**src/rtl/gift_masked_sbox_layer_ctrl.sv**
```systemverilog
// Nibble-serial sequencer for a 3-share masked GIFT S-box pipeline.
// Each share stays in its own register lane from input to result; the lanes
// are never combined here.
module gift_masked_sbox_layer_ctrl #(
    parameter int NIBBLES  = 16,
    parameter int SBOX_LAT = 4
) (
    input  logic                 clk,
    input  logic                 rst_n,
    input  logic                 start,
    input  logic [4*NIBBLES-1:0] state1,
    input  logic [4*NIBBLES-1:0] state2,
    input  logic [4*NIBBLES-1:0] state3,
    input  logic [7:0]           rnd_in,
    input  logic                 rnd_valid,
    output logic                 rnd_ready,
    output logic [3:0]           sb_in1,
    output logic [3:0]           sb_in2,
    output logic [3:0]           sb_in3,
    output logic [7:0]           sb_r,
    input  logic [3:0]           sb_out1,
    input  logic [3:0]           sb_out2,
    input  logic [3:0]           sb_out3,
    output logic [4*NIBBLES-1:0] res1,
    output logic [4*NIBBLES-1:0] res2,
    output logic [4*NIBBLES-1:0] res3,
    output logic                 busy,
    output logic                 done
);

    localparam int W     = 4 * NIBBLES;
    localparam int CNT_W = $clog2(NIBBLES + 1);

    typedef enum logic [1:0] {
        IDLE,
        FEED,
        DRAIN
    } state_e;

    state_e              state_q;
    logic                busy_q;
    logic                done_q;
    logic [W-1:0]        ld1_q, ld2_q, ld3_q;
    logic [W-1:0]        res1_q, res2_q, res3_q;
    logic [CNT_W-1:0]    issue_cnt_q;
    logic [CNT_W-1:0]    collect_cnt_q;
    logic [SBOX_LAT-1:0] vpipe_q;

    logic accept;
    logic issue;
    logic capture;
    logic issue_last;
    logic collect_last;

    // A start coinciding with the done pulse is deferred by one cycle.
    assign accept       = (state_q == IDLE) && start && !done_q;
    assign issue        = (state_q == FEED) && rnd_valid;
    // Oldest valid-pipe entry: the S-box output this cycle belongs to an issued nibble.
    assign capture      = vpipe_q[SBOX_LAT-1];
    assign issue_last   = (issue_cnt_q == CNT_W'(NIBBLES - 1));
    assign collect_last = (collect_cnt_q == CNT_W'(NIBBLES - 1));

    // Sequencing FSM with registered busy/done.
    // NOTE: sequential state uses non-blocking assignments so every register
    // samples pre-edge values regardless of statement order.
    always_ff @(posedge clk or negedge rst_n) begin
        if (!rst_n) begin
            state_q <= IDLE;
            busy_q  <= 1'b0;
            done_q  <= 1'b0;
        end else begin
            done_q <= 1'b0;
            case (state_q)
                IDLE: begin
                    if (accept) begin
                        state_q <= FEED;
                        busy_q  <= 1'b1;
                    end
                end
                FEED: begin
                    if (issue && issue_last) begin
                        state_q <= DRAIN;
                    end
                end
                DRAIN: begin
                    if (capture && collect_last) begin
                        state_q <= IDLE;
                        busy_q  <= 1'b0;
                        done_q  <= 1'b1;
                    end
                end
                default: begin
                    state_q <= IDLE;
                    busy_q  <= 1'b0;
                end
            endcase
        end
    end

    // Load shift registers, counters, valid pipe and per-share result collection.
    // NOTE: the wide shift registers are reset as well, so no share material
    // from an aborted layer survives a reset.
    always_ff @(posedge clk or negedge rst_n) begin
        if (!rst_n) begin
            ld1_q         <= '0;
            ld2_q         <= '0;
            ld3_q         <= '0;
            res1_q        <= '0;
            res2_q        <= '0;
            res3_q        <= '0;
            issue_cnt_q   <= '0;
            collect_cnt_q <= '0;
            vpipe_q       <= '0;
        end else begin
            vpipe_q <= (vpipe_q << 1) | SBOX_LAT'(issue);
            if (accept) begin
                ld1_q         <= state1;
                ld2_q         <= state2;
                ld3_q         <= state3;
                res1_q        <= '0;
                res2_q        <= '0;
                res3_q        <= '0;
                issue_cnt_q   <= '0;
                collect_cnt_q <= '0;
            end else begin
                if (issue) begin
                    ld1_q       <= {4'h0, ld1_q[W-1:4]};
                    ld2_q       <= {4'h0, ld2_q[W-1:4]};
                    ld3_q       <= {4'h0, ld3_q[W-1:4]};
                    issue_cnt_q <= issue_cnt_q + CNT_W'(1);
                end
                if (capture) begin
                    res1_q        <= {sb_out1, res1_q[W-1:4]};
                    res2_q        <= {sb_out2, res2_q[W-1:4]};
                    res3_q        <= {sb_out3, res3_q[W-1:4]};
                    collect_cnt_q <= collect_cnt_q + CNT_W'(1);
                end
            end
        end
    end

    // S-box feed: the current low nibble of each share on issue, zero bubble otherwise.
    // NOTE: every output gets a default first so no latch is inferred.
    always_comb begin
        rnd_ready = (state_q == FEED);
        sb_in1    = 4'h0;
        sb_in2    = 4'h0;
        sb_in3    = 4'h0;
        sb_r      = 8'h00;
        if (issue) begin
            sb_in1 = ld1_q[3:0];
            sb_in2 = ld2_q[3:0];
            sb_in3 = ld3_q[3:0];
            sb_r   = rnd_in;
        end
    end

    assign res1 = res1_q;
    assign res2 = res2_q;
    assign res3 = res3_q;
    assign busy = busy_q;
    assign done = done_q;

endmodule

```
**config.mk**
```make
export PLATFORM = ihp-sg13g2
export DESIGN_NAME = gift_masked_sbox_layer_ctrl
export DESIGN_NICKNAME = d
export VERILOG_FILES = /design/src/rtl/gift_masked_sbox_layer_ctrl.sv
export SDC_FILE = /design/constraint.sdc
export NUM_CORES = 1
export LEC_CHECK = 0
export BUFFER_PORTS_ARGS = -buffer_cell sg13g2_buf_4
export CORE_MARGIN = 20
export CORE_UTILIZATION = 46
export CTS_BUF_LIST = sg13g2_buf_4
export DETAILED_ROUTE_END_ITERATION = 16
export PLACE_DENSITY = 0.73
export SETUP_SLACK_MARGIN = 0.15
export SYNTH_ARGS = -nofsm -noshare
export SYNTH_HDL_FRONTEND = slang
export SYNTH_SLANG_ARGS = --single-unit
```
**constraint.sdc**
```tcl
create_clock -name clk -period 1.1 [get_ports clk]
set_input_delay 0.275 -clock clk [delete_from_list [all_inputs] [get_ports clk]]
set_output_delay 0.275 -clock clk [all_outputs]
set_load 0.02 [all_outputs]
```
# Yosys cells after proc, flatten, opt, wreduce, memory -nomap -nowiden

Index checks and enable logic that the tools add are counted.
Widths: inputs -> output; s select.

Output and inout port bits: 215
Input port bits: 216
Register bits after elaboration: 402

Reduce and logical (&&, ||, !) cells: 11
Eq/ne operators: 7
Mux-type cells: 29
Bitwise gates (word level): 2
Add/subtract/negate cells: 2

Operators with widths:

| kind                | number |
|---|---|
| $mux 64             | 12 |
| $mux 5              | 4 |
| $mux 4              | 3 |
| $add 5x1->5 const B | 2 |
| $eq 5x4->1 const B  | 2 |
| $mux 8              | 1 |
| $mux 2              | 3 |
| $pmux 2 s3          | 1 |
| $reduce_and 3->1    | 2 |
| $logic_and 1x1->1   | 5 |
| $mux 1              | 4 |
| $ne 2x2->1 const B  | 2 |
| $or 4x1->4          | 1 |
| $reduce_bool 2->1   | 2 |
| $pmux 1 s3          | 1 |
| $eq 2x1->1 const B  | 1 |
| $eq 2x2->1 const B  | 1 |
| $logic_not 2->1     | 1 |
| $ne 2x1->1 const B  | 1 |
| $logic_not 1->1     | 1 |
| $not 1->1           | 1 |

# Depth between registers and ports, before layout

Gate-level depths: netlist (run 1).

Word-level depth: 5
Gate-level depth with buffers: 8

# Worst setup path after synthesis (run 1)

No wires, ideal clock.

Path kind: input-to-output
Start point: input port rnd_valid
End point: output port sb_in2[3]
Stages: 8
Slack: -113 ps
Buffers on the path: 5
Data arrival time: 938 ps
Data required time: 825 ps
Cell sequence: buf_8 -> nand3b_1 -> buf_4 -> buf_16 -> buf_8 -> inv_4 -> buf_4 -> and2_1

Longest elaborated chain between the ends: 2

RTL lines:

| item              | RTL line | RTL |
|---|---|---|
| from (decl)       | 15       | `input logic rnd_valid,` |
| $logic_and 1x1->1 | 57       | `assign issue = (state_q == FEED) && rnd_valid;` |
| $mux 4            | 150      | `if (issue) begin` |
| to (decl)         | 18       | `output logic [3:0] sb_in2,` |

No other way between the ends.

# Final worst setup path (run 1)

Start point: register state_q[1]
End point: output port sb_r[2]

Longest elaborated chain between the ends: 3

RTL lines:

| item                   | RTL line | RTL |
|---|---|---|
| from (decl)            | 40       | `state_e state_q;` |
| from (signal assigned) | 68       | `state_q <= IDLE;` |
| from (signal assigned) | 76       | `state_q <= FEED;` |
| from (signal assigned) | 82       | `state_q <= DRAIN;` |
| $eq 2x1->1             | 57       |  |
| $logic_and 1x1->1      | 57       |  |
| $mux 8                 | 150      |  |
| to (decl)              | 20       | `output logic [7:0] sb_r,` |

No other way between the ends.

==> results of run 1 <==
==> worst register-to-register path, stage by stage (launching register included) <==
cell and delay (ps):
dfrbpq_2 200, nand3b_1 140, buf_1 110, buf_2 80
buf_8 70, buf_8 70, buf_8 70, buf_8 70
buf_8 70, buf_8 70, buf_16 80, buf_16 90
buf_16 80, mux2_1 120, mux2_1 140
==> worst max-delay path by stage <==
| stage | from | endpoint | slack [ps] | cells after the start |
|---|---|---|---|---|
| 2_1_floorplan | rnd_valid | sb_in2[3] | -50 | 8 |
| 3_3_place_gp | start | res2[7]$_DFFE_PN0P_ | -210 | 8 |
| 3_5_place_dp | start | ld2_q[61]$_DFFE_PN0P_ | -290 | 8 |
| 4_1_cts | state_q[1]$_DFFE_PN0P_ | sb_in1[1] | -460 | 6 |
| 5_1_grt | state_q[1]$_DFFE_PN0P_ | sb_in3[2] | -630 | 7 |
| 6_report | state_q[1]$_DFFE_PN0P_ | sb_r[2] | -510 | 7 |
==> through the flow <==
stage	TNS, ps	hold WS, ps
global placement	-44300	184
finish	-66130	91.5
detailed placement	-53940	184
global route	-93800	36.2
floorplan	-1030	184
CTS	-54880	34.1
==> power by group <==
group	total (µW)	internal (µW)	switching, µW
clock	7080	3370	3710
combinational	19500	11600	7960
sequential	31800	28600	3220
total	58400	43500	14900
==> logic make-up (layout without fill, tap and decap cells) <==
group,after synthesis,in the layout,synth area share [%]
simple gates,490,490,12.2
xor+xnor,5,5,0.213
mux,326,326,17.3
buf+inv,173,1171,5.96
compound gates,237,237,6.59
flops,402,402,57.7
==> cell usage after synthesis (3+ instances only) <==
master    instances
nor2_1          214
or3_1            18
mux2_1          326
nand3_1          14
and2_1           20
buf_4            16
inv_1            47
a21oi_1         197
dfrbpq_1        402
a221oi_1         17
buf_1            38
nor2b_1         197
nand2b_1          3
buf_2            30
nand2_1           3
o21ai_1          20
xnor2_1           3
buf_8            40
and3_1           13
==> sequential cells by signal, indices dropped and copies added (netlist names) <==
| register | flops |
|---|---|
| busy | 1 |
| collect_cnt_q | 5 |
| done | 1 |
| issue_cnt_q | 5 |
| ld1_q | 64 |
| ld2_q | 64 |
| ld3_q | 64 |
| res1 | 64 |
| res2 | 64 |
| res3 | 64 |
| state_q | 2 |
| vpipe_q | 4 |
==> final cells by class <==
type                    instances  area (µm²)
clock buffers                  97        1410
clock inverters                41         254
fillers                      3051       23700
inverters                      48         290
multi-input cells            1058       12500
flip-flops and latches        402       19700
repair buffers                985       15100
==> cell usage in the layout, fill, tap and decap left out, types with 14 or more instances in the layout <==
| master | netlist | layout |
|---|---|---|
| a221oi_1 | 17 | 17 |
| buf_2 | 30 | 67 |
| buf_8 | 40 | 116 |
| inv_1 | 47 | 75 |
| a21oi_1 | 197 | 197 |
| mux2_1 | 326 | 326 |
| dfrbpq_2 | 0 | 16 |
| nor2b_1 | 197 | 196 |
| or3_1 | 18 | 18 |
| and2_2 | 0 | 20 |
| buf_4 | 16 | 519 |
| o21ai_1 | 20 | 20 |
| nand3_1 | 14 | 14 |
| buf_16 | 1 | 31 |
| nor2_1 | 214 | 203 |
| dlygate4sd3_1 | 0 | 191 |
| buf_1 | 38 | 158 |
| dfrbpq_1 | 402 | 386 |
==> per-layer routing <==
metal / wire length, µm / vias up / part of all wire, %
Metal1: - / 7847 / -
Metal2: 47200 / 7172 / 54
Metal3: 38700 / 266 / 44
Metal4: 2100 / 0 / 2.4
Metal5: 0 / - / 0
==> what timing repair did <==
item                                    CTS  global route
setup buffers                            40            10
hold buffers                            190             1
endpoints found under the setup margin  605           612
gates resized for setup                 148            81
pin swaps                                 4             6
hold endpoints to repair                190             1
==> results.toml, run 1 <==
[critical_path]
criticalPathCategory = "flop to output pin"
crit_chain = "nand3b_1 > buf_2 > buf_8 > inv_16 > buf_16 > and2_2 > buf_8"
regToRegStartpoint = "state_q[1]$_DFFE_PN0P_"
reg2reg_depth = 14
path_buf_inv = 5
cp_top_family = "buffers and inverters"
r2r_end = "ld2_q[21]$_DFFE_PN0P_"
cpMostUsedCell = "buf_8"
slowest_stage = "dfrbpq_2"
reg2reg_slack_ps = -510
arrival_ps = 1330
start_kind = "flop"
cpPeakStageDelay_ps = 200
worst_setup_path_end_kind = "output pin"
crit_fanout = 8
worstPathRequired_ps = 820

[timing]
slew_headroom_pct = 89.1
period_needed_ps = 1610
fin_ws_ps = -510
setup-violations-final = 244
finClkSkew_ps = 18.6
fmax_ghz = 0.621
maxSlewViolCount = 0
rsz0062_at_grt = "yes"
drv_fanout = 1
final_hold_viol_count = 0
worst_pin_slew_ps = 273
fin_crit_sh_pct = 146

[grt]
grt_pass1_wl_um = 128000
gr-usage-metal3_pct = 17.9
grt_pass1_vias = 16100
grt_max_degree = 17
grt_busiest_layer = "Metal2"
gr-usage-metal2_pct = 28.2
grt_antenna_before_repair = 0
grt-ovfl-total = 0
metal4_usage_pct = 0.387
grt_use_total_pct = 11.4

[route]
via_count = 15300
vias_per_cell = 5.81
routed_wl_um = 87900
routedWlPerCell_um = 33.4
drtIter0Drc = 737
final_antenna_net_count = 0
dr.pass1.iters = 5
route.detailed.drc = 0

[floorplanning]
core.rowCount = 71
start_util_pct = 46.7
die_area_um2 = 97600
core_um2 = 73000
nWellTaps = 0
die_x_um = 312
die_h_um = 312
io_pins = 431

[placement]
dpl_cell_area_um2 = 42200
place_congestion = 0.609
dp_hpwl_um = 62100
dp.cells = 2252
pre_cts_ws_ps = -292
io_buffers = 430

[pwr]
ir_worst_vdd_mv = 20.2
power_density_nw_per_um2 = 1180
p_leak_uw = 2.03
power_uw = 58400

[synth]
syn_nets = 1849
synth_top_area_share_pct = 57.7
synth_ff_type = "dfrbpq_1"
avgSynthCellArea_um2 = 20.9
syn_area_um2 = 34100
synthTopCellsByArea = "dfrbpq_1 58%, mux2_1 17%, a21oi_1 5.2%"
syn_inst = 1633
ys_seq_area_share_pct = 57.7
ys_warn_count = 1
yosys.cell_types.count = 30
synth-seq-cells = 402
yosysTopAreaCell = "dfrbpq_1"

[clock_tree]
cts_sinks = 402
clockRootBuffer = "buf_4"
path_clk_slew_ps = 60
insertion_delay_ps = 470
cts_tree = "done"
clock_path_buffers = 3
cts_made_buffers = 88
ctsHtreeMaxLevel = 4

[layout]
fin_util_pct = 67.5
nets = 2799
final_cells = 2631
area_growth_syn_to_layout_pct = 44.4
diodes = 0
final_area_um2 = 49300
drive_gt1_share_pct = 30.3

[run]
maxCapViolCount = 0

[run_status]
status = "finished, violations left"
failed_checks = "max-fanout violations, negative setup slack"

[min_path]
hp-class = "input pin to asynchronous set/reset pin"
Power figures use the tool's default switching activity.
==> run 2, diff against run 1 <==
==> constraint.sdc (replaced) <==
create_clock -name clk -period 1.1 [get_ports clk]
set_input_delay 0.055 -clock clk [delete_from_list [all_inputs] [get_ports clk]]
set_output_delay 0.055 -clock clk [all_outputs]
set_load 0.02 [all_outputs]
==> results.toml, run 2 (same netlist as run 1, synthesis figures left out) <==
[critical_path]
crit_fanout = 8
start_kind = "flop"
cpPeakStageDelay_ps = 190
worst_setup_path_end_kind = "flop"
arrival_ps = 1810
path_buf_inv = 10
cpMostUsedCell = "buf_2"
crit_chain = "nand3b_1 > buf_1 > buf_2 > buf_2 > buf_1 > buf_2 > buf_8 > buf_16 > buf_2 > o21ai_1 > buf_4 > buf_16 > o21ai_1"
worstPathRequired_ps = 1430
cp_top_family = "buffers and inverters"
slowest_stage = "dfrbpq_2"
criticalPathCategory = "flop to flop"

[placement]
dp.cells = 2243
pre_cts_ws_ps = -157
dpl_cell_area_um2 = 41900
place_congestion = 0.595
io_buffers = 430
dp_hpwl_um = 60900

[pwr]
power_density_nw_per_um2 = 1170
power_uw = 58600
p_leak_uw = 2.02
ir_worst_vdd_mv = 24.4

[floorplanning]
start_util_pct = 46.7
core_um2 = 73000
die_h_um = 312
nWellTaps = 0
io_pins = 431
core.rowCount = 71
die_x_um = 312
die_area_um2 = 97600

[route]
final_antenna_net_count = 0
route.detailed.drc = 0
dr.pass1.iters = 5
routedWlPerCell_um = 33.3
routed_wl_um = 88100
metal2_length_um = 46800
wl_metal3_um = 38100
wl_metal4_um = 3160
via_count = 15700
drtIter0Drc = 786
vias_per_cell = 5.94

[grt]
grt_max_degree = 17
grt_pass1_wl_um = 127000
grt_use_total_pct = 11.2
grt-ovfl-total = 0
grt_antenna_before_repair = 0
grt_pass1_vias = 16300

[timing]
fin_ws_ps = -384
fin_crit_sh_pct = 135
maxSlewViolCount = 0
slew_headroom_pct = 89.9
worst_pin_slew_ps = 254
drv_fanout = 1
setup-violations-final = 381
period_needed_ps = 1480
fmax_ghz = 0.674
finClkSkew_ps = 20.1
fin_setup_tns_ps = -61250
final_hold_viol_count = 0
rsz0062_at_grt = "yes"

[layout]
final_cell_mix = "522 x buf_4, 399 x dfrbpq_1, 326 x mux2_1, 206 x dlygate4sd3_1, 205 x nor2_1"
final_area_um2 = 50300
final_common_cell = "buf_4"
diodes = 0
final_cells = 2643
drive_gt1_share_pct = 30.6
nets = 2811
n_fill_cell = 2874
area_growth_syn_to_layout_pct = 47.2

[clock_tree]
cts_tree = "done"
clock_path_buffers = 3
cts_made_buffers = 87
ctsHtreeMaxLevel = 4
clockRootBuffer = "buf_4"
cts_sinks = 402
insertion_delay_ps = 470
path_clk_slew_ps = 50

[run_status]
failed_checks = "max-fanout violations, negative setup slack"
status = "finished, violations left"

[min_path]
hp-class = "input pin to flop"

[run]
maxCapViolCount = 0
run 2: changes by cell type in the layout (fill, tap and decap cells not counted), moves of 11 or more:
| cell | delta |
|---|---|
| buf_1 | -36 |
| buf_16 | +23 |
| buf_2 | +19 |
| dlygate4sd3_1 | +15 |
| dfrbpq_1 | +13 |
| dfrbpq_2 | -13 |
| buf_8 | -11 |
run 2: area by class of cell:
| class | instances | area (µm²) | area share [%] |
|---|---|---|---|
| repair buffers | 998 | 16100 | 32.1 |
| inverters | 48 | 290 | 0.578 |
| clock buffers | 97 | 1410 | 2.80 |
| clock inverters | 40 | 238 | 0.473 |
| multi-input cells | 1058 | 12500 | 24.9 |
| flip-flops and latches | 402 | 19700 | 39.2 |
run 2: metrics by stage:
| step | utilization [%] | hold WS, ps |
|---|---|---|
| 2_1_floorplan | - | 152 |
| 3_5_place_dp | 57.3 | 184 |
| 6_report | 68.8 | 90.4 |
| 3_3_place_gp | 57.3 | 185 |
| 5_1_grt | 68.8 | 21.5 |
| 4_1_cts | 67.0 | 7.87 |
run 2: worst paths after layout:
kind / startpoint / end / slack [ps] / depth (start not counted)
worst min-delay path: rnd_valid / state_q[0]$_DFFE_PN0P_ / 90 / 5
worst max-delay path: state_q[1]$_DFFE_PN0P_ / ld3_q[63]$_DFFE_PN0P_ / -380 / 13
min in group asynchronous: rst_n / ld3_q[38]$_DFFE_PN0P_ / 250 / 2
max in group asynchronous: rst_n / ld2_q[19]$_DFFE_PN0P_ / 380 / 5
worst max register to register: state_q[1]$_DFFE_PN0P_ / ld3_q[63]$_DFFE_PN0P_ / -380 / 13
worst min register to register: vpipe_q[2]$_DFF_PN0_ / vpipe_q[3]$_DFF_PN0_ / 200 / 0
run 2: power by group:
part | total [µW] | internal (µW) | switching (µW)
Clock | 7080 | 3360 | 3720
Combinational | 19800 | 11800 | 8000
Sequential | 31700 | 28500 | 3210
run 2: routing by layer:
| metal | part of all wire [%] | global-route usage [%] |
|---|---|---|
| Metal2 | 53 | 27.9 |
| Metal3 | 43 | 17.5 |
| Metal4 | 3.6 | 0.448 |
| Metal5 | 0.032 | 0 |
run 2: worst min-delay path, delay by kind of cell:
| kind | cells | cell delay, ps |
|---|---|---|
| simple gates | 2 | 120 |
| buf+inv | 2 | 230 |
| compound gates | 1 | 80 |
run 2: repair_timing:
item	CTS	global route
hold endpoints to repair	212	0
hold buffers	206	0
gates resized for setup	188	121
setup buffers	34	23
pin swaps	18	12
endpoints found under the setup margin	414	506
